$ cat src/rtl/prog_clock_divider_if.sv
// Configuration/handshake bundle for prog_clock_divider.
// The DUT takes the slave modport; the driving side takes master.
interface prog_clock_divider_if #(
    parameter int CNT_W = 16
);
    logic             en;
    logic             load;
    logic [CNT_W-1:0] div_in;
    logic [CNT_W-1:0] high_in;
    logic             ready;
    logic             cfg_err;
    logic             clk_out;
    logic             tick;

    modport master (
        output en, load, div_in, high_in,
        input  ready, cfg_err, clk_out, tick
    );

    modport slave (
        input  en, load, div_in, high_in,
        output ready, cfg_err, clk_out, tick
    );
endinterface

$ cat src/rtl/prog_clock_divider.sv
// Runtime-programmable clock/tick divider; new configs take effect at a period boundary.
// Optional CLKGEN_SYNC_EN adds sync_in, whose rising edge restarts the period.
module prog_clock_divider #(
    parameter int CNT_W    = 16,
    parameter int DEF_DIV  = 10416,
    parameter int DEF_HIGH = 5208
) (
    input logic                clk_in,
    input logic                rst,
    prog_clock_divider_if.slave bus
`ifdef CLKGEN_SYNC_EN
    ,
    input logic                sync_in
`endif
);

    typedef enum logic [1:0] {STOP, RUN, PEND} state_t;

    localparam logic [CNT_W-1:0] ONE      = CNT_W'(1);
    localparam logic [CNT_W-1:0] TWO      = CNT_W'(2);
    localparam logic [CNT_W-1:0] DIV_RST  = CNT_W'(DEF_DIV);
    localparam logic [CNT_W-1:0] HIGH_RST = CNT_W'(DEF_HIGH);

    state_t           state, state_n;
    logic [CNT_W-1:0] div_cur, div_cur_n;
    logic [CNT_W-1:0] high_cur, high_cur_n;
    logic [CNT_W-1:0] div_pnd, div_pnd_n;
    logic [CNT_W-1:0] high_pnd, high_pnd_n;
    logic [CNT_W-1:0] cnt, cnt_n;
    logic             clk_out_q, clk_out_n;
    logic             tick_q, tick_n;
    logic             cfg_err_q, cfg_err_n;
    logic             restart;
    logic             at_wrap;
    logic             apply;
    logic             load_ok;

`ifdef CLKGEN_SYNC_EN
    logic sync_q;
    logic sync_rise;

    // Edge seen in cycle N is registered, so the restart lands on the edge ending N+1.
    always_ff @(posedge clk_in or negedge rst) begin
        if (!rst) begin
            sync_q    <= 1'b0;
            sync_rise <= 1'b0;
        end else begin
            sync_q    <= sync_in;
            sync_rise <= bus.en & sync_in & ~sync_q;
        end
    end

    assign restart = bus.en & sync_rise;
`else
    assign restart = 1'b0;
`endif

    assign at_wrap = (cnt == div_cur - ONE) || restart;
    assign apply   = (state == PEND) && (!bus.en || at_wrap);
    assign load_ok = (bus.div_in >= TWO) && (bus.high_in != '0) && (bus.high_in < bus.div_in);

    always_ff @(posedge clk_in or negedge rst) begin
        if (!rst) begin
            state     <= STOP;
            div_cur   <= DIV_RST;
            high_cur  <= HIGH_RST;
            div_pnd   <= '0;
            high_pnd  <= '0;
            cnt       <= DIV_RST - ONE;
            clk_out_q <= 1'b0;
            tick_q    <= 1'b0;
            cfg_err_q <= 1'b0;
        end else begin
            state     <= state_n;
            div_cur   <= div_cur_n;
            high_cur  <= high_cur_n;
            div_pnd   <= div_pnd_n;
            high_pnd  <= high_pnd_n;
            cnt       <= cnt_n;
            clk_out_q <= clk_out_n;
            tick_q    <= tick_n;
            cfg_err_q <= cfg_err_n;
        end
    end

    always_comb begin
        state_n    = state;
        div_cur_n  = div_cur;
        high_cur_n = high_cur;
        div_pnd_n  = div_pnd;
        high_pnd_n = high_pnd;
        cnt_n      = cnt;
        clk_out_n  = 1'b0;
        tick_n     = 1'b0;
        cfg_err_n  = 1'b0;

        // Outputs of the new period are derived from the just-applied config.
        if (apply) begin
            div_cur_n  = div_pnd;
            high_cur_n = high_pnd;
        end

        if (!bus.en) begin
            cnt_n   = div_cur_n - ONE;
            state_n = STOP;
        end else begin
            cnt_n     = at_wrap ? '0 : cnt + ONE;
            clk_out_n = (cnt_n < high_cur_n);
            tick_n    = (cnt_n == '0);
            if (state != PEND || apply) begin
                state_n = RUN;
            end
        end

        if (bus.load) begin
            if (state != PEND && load_ok) begin
                div_pnd_n  = bus.div_in;
                high_pnd_n = bus.high_in;
                state_n    = PEND;
            end else begin
                cfg_err_n = 1'b1;
            end
        end
    end

    assign bus.ready   = (state != PEND);
    assign bus.cfg_err = cfg_err_q;
    assign bus.clk_out = clk_out_q;
    assign bus.tick    = tick_q;

endmodule

$ cat src/flat_wrapper.sv
// flat-port wrapper written by rule: the top's interface ports become plain ports
module prog_clock_divider_flat 
#(
    parameter int CNT_W    = 16,
    parameter int DEF_DIV  = 10416,
    parameter int DEF_HIGH = 5208
)
  (clk_in, rst, bus_en, bus_load, bus_div_in, bus_high_in, bus_ready, bus_cfg_err, bus_clk_out, bus_tick);
  prog_clock_divider_if #(.CNT_W(CNT_W)) bus_i ();
  input logic clk_in;
  input logic rst;
  input wire logic [$bits(bus_i.en)-1:0] bus_en;
  input wire logic [$bits(bus_i.load)-1:0] bus_load;
  input wire logic [$bits(bus_i.div_in)-1:0] bus_div_in;
  input wire logic [$bits(bus_i.high_in)-1:0] bus_high_in;
  output wire logic [$bits(bus_i.ready)-1:0] bus_ready;
  output wire logic [$bits(bus_i.cfg_err)-1:0] bus_cfg_err;
  output wire logic [$bits(bus_i.clk_out)-1:0] bus_clk_out;
  output wire logic [$bits(bus_i.tick)-1:0] bus_tick;
  assign bus_i.en = bus_en;
  assign bus_i.load = bus_load;
  assign bus_i.div_in = bus_div_in;
  assign bus_i.high_in = bus_high_in;
  assign bus_ready = bus_i.ready;
  assign bus_cfg_err = bus_i.cfg_err;
  assign bus_clk_out = bus_i.clk_out;
  assign bus_tick = bus_i.tick;
  prog_clock_divider #(.CNT_W(CNT_W), .DEF_DIV(DEF_DIV), .DEF_HIGH(DEF_HIGH)) u_core (.clk_in(clk_in), .rst(rst), .bus(bus_i));
endmodule
$ cat config.mk
export PLATFORM = ihp-sg13g2
export DESIGN_NAME = prog_clock_divider_flat
export DESIGN_NICKNAME = d
export VERILOG_FILES = /design/src/rtl/prog_clock_divider_if.sv /design/src/rtl/prog_clock_divider.sv /design/src/flat_wrapper.sv
export SDC_FILE = /design/constraint.sdc
export NUM_CORES = 1
export LEC_CHECK = 0
export BUFFER_PORTS_ARGS = -buffer_cell sg13g2_buf_4
export CAP_MARGIN = 20
export CORE_UTILIZATION = 45
export CTS_CLUSTER_SIZE = 5
export DETAILED_ROUTE_END_ITERATION = 6
export SYNTH_ARGS = -nofsm -noshare
export SYNTH_HDL_FRONTEND = slang
export SYNTH_SLANG_ARGS = --single-unit
$ cat constraint.sdc
create_clock -name clk_in -period 6.5 [get_ports clk_in]
set_clock_uncertainty 0.2 [all_clocks]
set_input_delay 0.325 -clock clk_in [delete_from_list [all_inputs] [get_ports clk_in]]
set_output_delay 0.325 -clock clk_in [all_outputs]
set_load 0.03 [all_outputs]
==> flow_metrics.tcl, run 1 <==
set metrics [dict create \
    status "finished, violations left" \
    violations "fanout limit" \
    avgRoutedWirePerCell_um 27.8 \
    fin_crit_ns 3.59 \
    use_metal2 0.195 \
    grt_pass1_vias 4315 \
    drt_iter0_markers 264 \
    irDropWorstVdd_v 0.00298 \
    syn_nets 592 \
    die_h_um 179 \
    maxSlewViolCount 0 \
    io_pins 40 \
    core-area_sq_mm 0.0200 \
    top_usage_layer "Metal2" \
    hpwl_mm 14.1 \
    worstSetupPathType "reg2reg" \
    switchingPower_uw 621 \
    track_usage 0.0780 \
    synth-seq-cells 85 \
    start_kind "register" \
    fmax_mhz 278 \
    finalWirelength_mm 17.5 \
    synth_cell_types 32 \
    postLayoutCoreUtil 0.534 \
    hold_path_class "in2async" \
    syn_area_sq_mm 0.00930 \
    firstDrtPassIters 4 \
    path_clk_slew_ns 0.03 \
    endpoint_kind "register" \
    design.die.area_sq_mm 0.0320 \
    layout.nets 657 \
    yosysWarnings 1 \
    worst_pin_slew_ns 0.533 \
    via_per_inst 6.60 \
    cts_max_level 4 \
    crit_slowest_cell "a221oi_1" \
    rows 37 \
    drv_cap 0 \
    synth_area_leaders "dfrbpq_1 45%, mux2_1 13%, o21ai_1 4.1%" \
    pwr-share-seq 0.480 \
    synth.most_common_cell "dfrbpq_1" \
    relSlewSlack 0.787 \
    insertion_delay_ns 0.30 \
    ctsRootBufferMaster "buf_8" \
    internal-power_uw 1660 \
    antenna_left 0 \
    gp_congestion 0.494 \
    fp.dieW_um 179 \
    synth_area_per_cell_sq_um 16.7 \
    cts_tree "done" \
    vias 4161 \
    io_buffers 39 \
    gr-total-overflow 0 \
    r2r_cells 12 \
    sw_frac_of_total 0.272 \
    drive_gt1_frac 0.102 \
    synthFlopType "dfrbpq_1" \
    diodes 0 \
    metal3_usage 0.124 \
    yosysSeqAreaShare 0.448 \
    cts-resized-gates 0 \
    synthToLayoutAreaGrowth_pct 14.8 \
    drv_fanout 1 \
    finalSetupViolations 0 \
    rsz0062_at_grt "false" \
    cts_sinks 85 \
    p_clk_frac 0.236 \
    taps 0 \
    crit_chain "nor4_2, nand4_1, xnor2_1, a221oi_1, nor2_2, a21oi_1, mux2_1, nor4_2, nand4_1, nor3_1, xnor2_1, o21ai_1" \
    max_stage_delay_ns 0.46 \
    power_density_mw_per_mm2 214 \
    grt_max_degree 17 \
    start_util 0.465 \
    arrival_ns 3.57 \
    drc 0 \
    cts_made_buffers 17 \
    yosysTopAreaCell "dfrbpq_1" \
    worstPathRequired_ns 6.47 \
    antenna_found_initial 0 \
    cts_buffer_depth 2 \
    period_share 0.553 \
    setup_tns_ns 0 \
    p_leak_uw 0.655 \
    crit_fanout 8 \
    grtUsagemetal4 0 \
    power_uw 2290 \
    netlist_top_cells_count "85 x dfrbpq_1, 65 x mux2_1, 42 x o21ai_1" \
    postSynthCellCount 556 \
    combPwrFrac 0.284 \
    grt_pass1_wl_mm 28.2 \
    synth.top_cell.area_share 0.448 \
    hold_viol 0 \
]
## final cells by class
type | count | area (sq um)
Inverter | 40 | 220
Sequential cell | 85 | 4160
Timing Repair Buffer | 74 | 829
Clock buffer | 17 | 749
Fill cell | 1080 | 9330
Multi-Input combinational cell | 403 | 4650
Clock inverter | 11 | 59.9
## registers in the layout (all words and copies together), names as in the netlist
| signal | flops |
|---|---|
| u_core.div_pnd | 16 |
| u_core.bus.tick | 1 |
| u_core.bus.cfg_err | 1 |
| u_core.state | 2 |
| u_core.bus.clk_out | 1 |
| u_core.div_cur | 16 |
| u_core.high_pnd | 16 |
| u_core.cnt | 16 |
| u_core.high_cur | 16 |
## layout by cell type, fill, tap and decap left out, types with 5 or more instances in the layout
| master | n |
|---|---|
| mux2_1 | 65 |
| nor2_1 | 31 |
| nand3_1 | 16 |
| nand2b_1 | 17 |
| nor2b_1 | 11 |
| nor3_1 | 27 |
| a21o_1 | 8 |
| buf_4 | 39 |
| buf_16 | 16 |
| a22oi_1 | 13 |
| o21ai_1 | 42 |
| nand4_1 | 9 |
| a221oi_1 | 12 |
| xnor2_1 | 23 |
| nor4_1 | 11 |
| and3_1 | 5 |
| buf_1 | 34 |
| inv_1 | 50 |
| a21oi_1 | 27 |
| dfrbpq_1 | 85 |
| nand3b_1 | 7 |
| and2_1 | 13 |
| or2_1 | 8 |
| xor2_1 | 15 |
| nand2_1 | 28 |
## cell families after synthesis
logic type	synth area share
buf+inv	0.0519
simple gates	0.198
flops	0.448
mux	0.131
compound gates	0.112
xor+xnor	0.0593
## metrics by stage
step	setup slack, ns	cells	area, sq um	hold slack (ns)
final	2.91	630	10700	0.0199
after global routing	2.59	630	10700	0.000602
after CTS	2.97	630	10700	0.00152
after detailed placement	2.96	601	9850	0.112
after global placement	3.07	601	9850	0.113
after floorplan	3.83	556	9300	0.0755
## layer usage
layer,up-vias,wire (um)
Metal1,2166,-
Metal3,84,7940
Metal2,1911,9030
Metal4,0,533
Metal5,-,0
## power by group through the flow
stage / clock network [uW] / registers, uW / logic, uW
6_report: 540 / 1100 / 650
2_1_floorplan: 0 / 1050 / 534
3_3_place_gp: 0 / 1100 / 629
5_1_grt: 565 / 1120 / 722
3_5_place_dp: 0 / 1100 / 643
4_1_cts: 546 / 1100 / 648
## final timing paths
path | start | end | slack (ns)
max | u_core.div_cur[2] | u_core.cnt[14] | 2.91
min | rst | u_core.high_pnd[1] | 0.02
max reg2reg | u_core.div_cur[2] | u_core.cnt[14] | 2.91
min reg2reg | u_core.div_pnd[13] | u_core.div_pnd[13] | 0.12
max in group asynchronous | rst | u_core.div_pnd[12] | 5.14
min in group clk_in | bus_div_in[10] | u_core.div_pnd[10] | 0.03
## worst max-delay path: cells and delay by family (launching register included)
family / cells / cell delay [ns]
compound gates: 3 / 0.87
xor+xnor: 2 / 0.28
flops: 1 / 0.23
mux: 1 / 0.29
simple gates: 6 / 1.61
## timing repair
action / in CTS / in global routing
endpoints found under the hold margin: 1 / 0
setup buffers: 0 / 0
hold buffers: 1 / 0
Power figures use the tool's default switching activity.
==> run 2, diff against run 1 <==
Clock period 6.5 ns to 3.5 ns, I/O delays scaled along.
==> flow_metrics.tcl, run 2 (synthesized netlist as in run 1, its figures left out) <==
set metrics [dict create \
    status "finished, violations left" \
    violations "fanout limit" \
    power_density_mw_per_mm2 379 \
    rows 37 \
    switchingPower_uw 1160 \
    internal-power_uw 3120 \
    whs_ns 0.115 \
    gr-total-overflow 0 \
    antenna_left 0 \
    postLayoutCoreUtil 0.564 \
    cts_max_level 4 \
    finalWirelength_mm 18.1 \
    drv_cap 0 \
    hpwl_mm 14.1 \
    drc 0 \
    antenna_found_initial 0 \
    cts_sinks 85 \
    endpoint_kind "register" \
    design_area_sq_mm 0.0113 \
    arrival_ns 3.19 \
    grt_max_degree 17 \
    worstPathRequired_ns 3.46 \
    period_share 0.922 \
    crit_slowest_cell "nor4_2" \
    final_common_cell "dfrbpq_1" \
    fp.dieW_um 179 \
    p_leak_uw 0.631 \
    sw_frac_of_total 0.272 \
    setup_tns_ns 0 \
    drive_gt1_frac 0.100 \
    fin_crit_ns 3.23 \
    worst_pin_slew_ns 0.383 \
    worstSetupPathType "reg2reg" \
    io_buffers 39 \
    drt_iter0_markers 219 \
    combPwrFrac 0.289 \
    crit_chain "nor4_2, nand4_1, mux2_1, a221oi_1, and3_1, a21o_2, buf_1, buf_1, buf_2, mux2_1, or2_1, and3_1, o21ai_1, nor3_1, a221oi_1" \
    pwr-share-seq 0.477 \
    layout.nets 696 \
    hold_path_class "reg2reg" \
    synthToLayoutAreaGrowth_pct 21.4 \
    rsz0062_at_grt "false" \
    die_h_um 179 \
    layout_common_cells "85 x dfrbpq_1, 65 x mux2_1, 50 x inv_1" \
    vias 4327 \
    cp.buffers_inverters 3 \
    path_clk_slew_ns 0.03 \
    insertion_delay_ns 0.30 \
    max_stage_delay_ns 0.32 \
    crit_fanout 8 \
    drv_fanout 1 \
    finalSetupViolations 0 \
    track_usage 0.0809 \
    maxSlewViolCount 0 \
    taps 0 \
    avgRoutedWirePerCell_um 27.0 \
    power_uw 4280 \
    ctsRootBufferMaster "buf_8" \
    firstDrtPassIters 4 \
    hold_viol 0 \
    path_delay_family "simple AND/OR/NAND/NOR gates" \
    fmax_mhz 310 \
    irDropWorstVdd_v 0.00869 \
    grt_pass1_wl_mm 29.2 \
    p_clk_frac 0.234 \
    grt_pass1_vias 4543 \
    diodes 0 \
    io_pins 40 \
    cts_buffer_depth 2 \
    start_kind "register" \
    via_per_inst 6.47 \
    start_util 0.465 \
    core-area_sq_mm 0.0200 \
    relSlewSlack 0.847 \
    gp_congestion 0.491 \
    placed_area_sq_mm 0.00987 \
    design.die.area_sq_mm 0.0320 \
    cts_tree "done" \
    cts_made_buffers 17 \
]
==> run 2: cell count changes in the layout (fill, tap and decap cells not counted) <==
cell | before | now
dlygate4sd3_1 | 1 | 36
buf_1 | 34 | 36
a21o_1 | 8 | 7
a21o_2 | 0 | 1
buf_2 | 0 | 1
buf_4 | 39 | 40
==> run 2: through the flow <==
| step | setup slack (ns) | std cells |
|---|---|---|
| global placement | 0.370 | 603 |
| detailed placement | 0.147 | 603 |
| global route | 0.0195 | 669 |
| CTS | 0.141 | 667 |
| finish | 0.272 | 669 |
| floorplan | 0.832 | 556 |
==> run 2: worst reg2reg max path, stage by stage (launching register included) <==
cell and delay [ns]:
dfrbpq_1 0.25, nor4_2 0.32, nand4_1 0.21, mux2_1 0.16, a221oi_1 0.16, and3_1 0.23, a21o_2 0.21, buf_1 0.17
buf_1 0.23, buf_2 0.19, mux2_1 0.22, or2_1 0.15, and3_1 0.09, o21ai_1 0.12, nor3_1 0.07, a221oi_1 0.13
==> run 2: timing repair <==
| item | 4_1_cts | 5_1_grt |
|---|---|---|
| hold buffers | 36 | 0 |
| endpoints found under the setup margin | 0 | 4 |
| gates resized for setup | 0 | 1 |
| setup buffers | 0 | 2 |
| endpoints found under the hold margin | 39 | 0 |
==> run 2: power groups by stage <==
stage	sequential, uW	combinational [uW]	clock, uW
after floorplan	1950	992	0
after global placement	2040	1170	0
after detailed placement	2060	1200	0
after CTS	2050	1230	1010
after global routing	2090	1380	1060
final	2040	1240	1000
==> run 2: routing by layer <==
| layer | track usage | vias up | wire length (um) |
|---|---|---|---|
| Metal1 | - | 2245 | - |
| Metal5 | 0 | - | 0 |
| Metal2 | 0.202 | 1980 | 9360 |
| Metal3 | 0.129 | 102 | 8050 |
| Metal4 | 0 | 0 | 664 |
==> run 2: layout make-up <==
type,instances,area [sq um]
sequential,85,4160
timing repair buffer,113,1440
fill,1044,8720
multi-input combinational,403,4660
clock inverter,11,59.9
clock buffer,17,749
inverter,40,220
==> run 2: worst paths after layout <==
kind | from | end | slack [ns] | depth (start not counted)
setup reg to reg | u_core.div_cur[1] | u_core.bus.clk_out | 0.27 | 15
hold / removal | u_core.high_pnd[10] | u_core.high_pnd[10] | 0.12 | 1
min in group asynchronous | rst | u_core.div_pnd[7] | 0.29 | 2
hold reg to reg | u_core.high_pnd[10] | u_core.high_pnd[10] | 0.12 | 1
setup / recovery | u_core.div_cur[1] | u_core.bus.clk_out | 0.27 | 15
max in group asynchronous | rst | u_core.cnt[6] | 2.04 | 5
==> run 3, diff against run 2 <==
Settings changed: ABC_AREA from default to 1, CAP_MARGIN 20 to 10.
==> flow_metrics.tcl, run 3 <==
set metrics [dict create \
    path_clk_slew_ns 0.03 \
    via_per_inst 5.69 \
    yosysWarnings 1 \
    layout_common_cells "121 x nand2_1, 112 x inv_1, 82 x dfrbpq_1" \
    diodes 0 \
    synth.top_cell.area_share 0.479 \
    firstDrtPassIters 4 \
    grt_pass1_wl_mm 26.7 \
    hpwl_mm 12.9 \
    fp.dieW_um 174 \
    cts_buffer_depth 2 \
    syn_nets 659 \
    r2r_cells 28 \
    relSlewSlack 0.849 \
    rows 36 \
    irDropWorstVdd_v 0.00390 \
    die_h_um 174 \
    fmax_mhz 294 \
    hold_start "u_core.high_pnd[9]" \
    status "finished, violations left" \
    worstSetupStartpoint "u_core.div_cur[0]" \
    synth.most_common_cell "nand2_1" \
    worst_pin_slew_ns 0.378 \
    vias 4429 \
    drt_iter0_markers 198 \
    power_density_mw_per_mm2 326 \
    drive_gt1_frac 0.119 \
    internal-power_uw 2540 \
    pwr-share-seq 0.550 \
    io_pins 40 \
    taps 0 \
    postSynthCellCount 623 \
    layout.nets 806 \
    grt_pass1_vias 4401 \
    synth_area_per_cell_sq_um 13.9 \
    power_uw 3490 \
    cts_tree "done" \
    yosysSeqAreaShare 0.479 \
    cts_max_level 4 \
    endpoint_kind "register" \
    crit_slowest_cell "dfrbpq_2" \
    violations "fanout limit" \
    netlist_top_cells_count "124 x nand2_1, 103 x inv_1, 85 x dfrbpq_1" \
    gp_congestion 0.529 \
    synth_cell_types 28 \
    track_usage 0.0757 \
    nFillCells 1028 \
    ctsRootBufferMaster "buf_4" \
    start_kind "register" \
    crit_fanout 5 \
    p_clk_frac 0.172 \
    maxSlewViolCount 0 \
    worstPathRequired_ns 3.51 \
    design.die.area_sq_mm 0.0303 \
    grt_max_degree 17 \
    synthFlopType "dfrbpq_1" \
    synth_area_leaders "dfrbpq_1 48%, nand2_1 10%, inv_1 6.5%" \
    core-area_sq_mm 0.0188 \
    insertion_delay_ns 0.34 \
    antenna_found_initial 0 \
    avgRoutedWirePerCell_um 21.4 \
    r2r_start "u_core.div_cur[0]" \
    p_leak_uw 0.573 \
    drv_fanout 1 \
    fin_crit_ns 3.40 \
    combPwrFrac 0.278 \
    cts_sinks 85 \
    yosysTopAreaCell "dfrbpq_1" \
    max_stage_delay_ns 0.19 \
    start_util 0.462 \
    finalWirelength_mm 16.7 \
    switchingPower_uw 946 \
    drc 0 \
    regToRegSetupSlack_ns 0.1 \
    hold_path_class "reg2reg" \
    cts_made_buffers 17 \
    antenna_left 0 \
    synth-seq-cells 85 \
    rsz0062_at_grt "true" \
    period_share 0.972 \
    worstSetupPathType "reg2reg" \
    path_common_cell "nand3_1" \
    syn_area_sq_mm 0.00869 \
    hold_viol 0 \
    sw_frac_of_total 0.271 \
    final_common_cell "nand2_1" \
    arrival_ns 3.41 \
    drv_cap 0 \
    fin_ws_ns 0.0997 \
    gr-total-overflow 0 \
    synthToLayoutAreaGrowth_pct 23.4 \
    finalSetupViolations 0 \
    cp-endpoint "u_core.cnt[13]" \
    place_ws_ns 0.128 \
    reg2reg_to "u_core.cnt[13]" \
    io_buffers 39 \
]
==> run 3: cell types whose count changed after synthesis, moves of 12 or more <==
cell,change
nand2_1,+96
and2_1,-12
o21ai_1,+16
xor2_1,-14
nor2_1,+35
inv_1,+64
mux2_1,-59
==> run 3: how the worst min path moves through the flow <==
stage,to,slack (ns),cells past startpoint
floorplan,u_core.bus.cfg_err,0.07,0
global placement,u_core.high_pnd[0],0.08,2
detailed placement,u_core.high_pnd[0],0.08,2
CTS,u_core.high_pnd[0],0.09,2
global route,u_core.high_pnd[0],0.10,2
finish,u_core.high_pnd[9],0.09,2
==> run 3: per-layer routing <==
layer | vias to the layer above | track usage | routed length (um)
Metal1 | 2387 | - | -
Metal2 | 1944 | 0.188 | 8780
Metal3 | 98 | 0.121 | 7330
Metal4 | 0 | 0.00134 | 570
Metal5 | - | 0 | 0
==> run 3: cell families after synthesis <==
kind of cell	synth area share
XOR/XNOR	0.0351
flip-flops	0.479
AND/OR/NAND/NOR	0.270
AO/OA/AOI/OAI	0.120
multiplexers	0.0125
buffers and inverters	0.0827
==> run 3: area by class of cell <==
class / count / area, sq um / area share
clock buffer: 17 / 392 / 0.0365
clock inverter: 11 / 59.9 / 0.00558
inverter: 103 / 564 / 0.0526
multi-input combinational: 418 / 3850 / 0.359
sequential: 85 / 4170 / 0.389
timing repair buffer: 145 / 1690 / 0.157
==> run 3: timing repair <==
item	CTS	global route
hold buffers	36	0
resized for setup	0	18
setup buffers	0	31
endpoints found under the setup margin	0	8
hold endpoints to repair	48	0
==> run 3: worst max-delay path: cells and delay by family (launching register included) <==
family / cells / cell delay, ns
compound gates: 3 / 0.19
buf+inv: 5 / 0.53
simple gates: 20 / 2.18
flops: 1 / 0.19
==> run 3: per-stage QoR <==
stage	TNS [ns]	std cells	utilization	hold slack [ns]	cell area, sq um
2_1_floorplan	0	623	-	0.0651	8690
3_3_place_gp	0	687	0.500	0.0830	9410
5_1_grt	-0.598	779	0.570	0.102	10700
3_5_place_dp	0	687	0.500	0.0836	9410
4_1_cts	0	751	0.555	0.0944	10400
6_report	0	779	0.570	0.0917	10700
==> run 3: power groups by stage <==
| stage | combinational, uW | clock, uW | sequential [uW] |
|---|---|---|---|
| 2_1_floorplan | 669 | 0 | 1880 |
| 3_3_place_gp | 873 | 0 | 1920 |
| 3_5_place_dp | 893 | 0 | 1930 |
| 4_1_cts | 926 | 610 | 1920 |
| 5_1_grt | 1100 | 649 | 1950 |
| 6_report | 969 | 602 | 1920 |
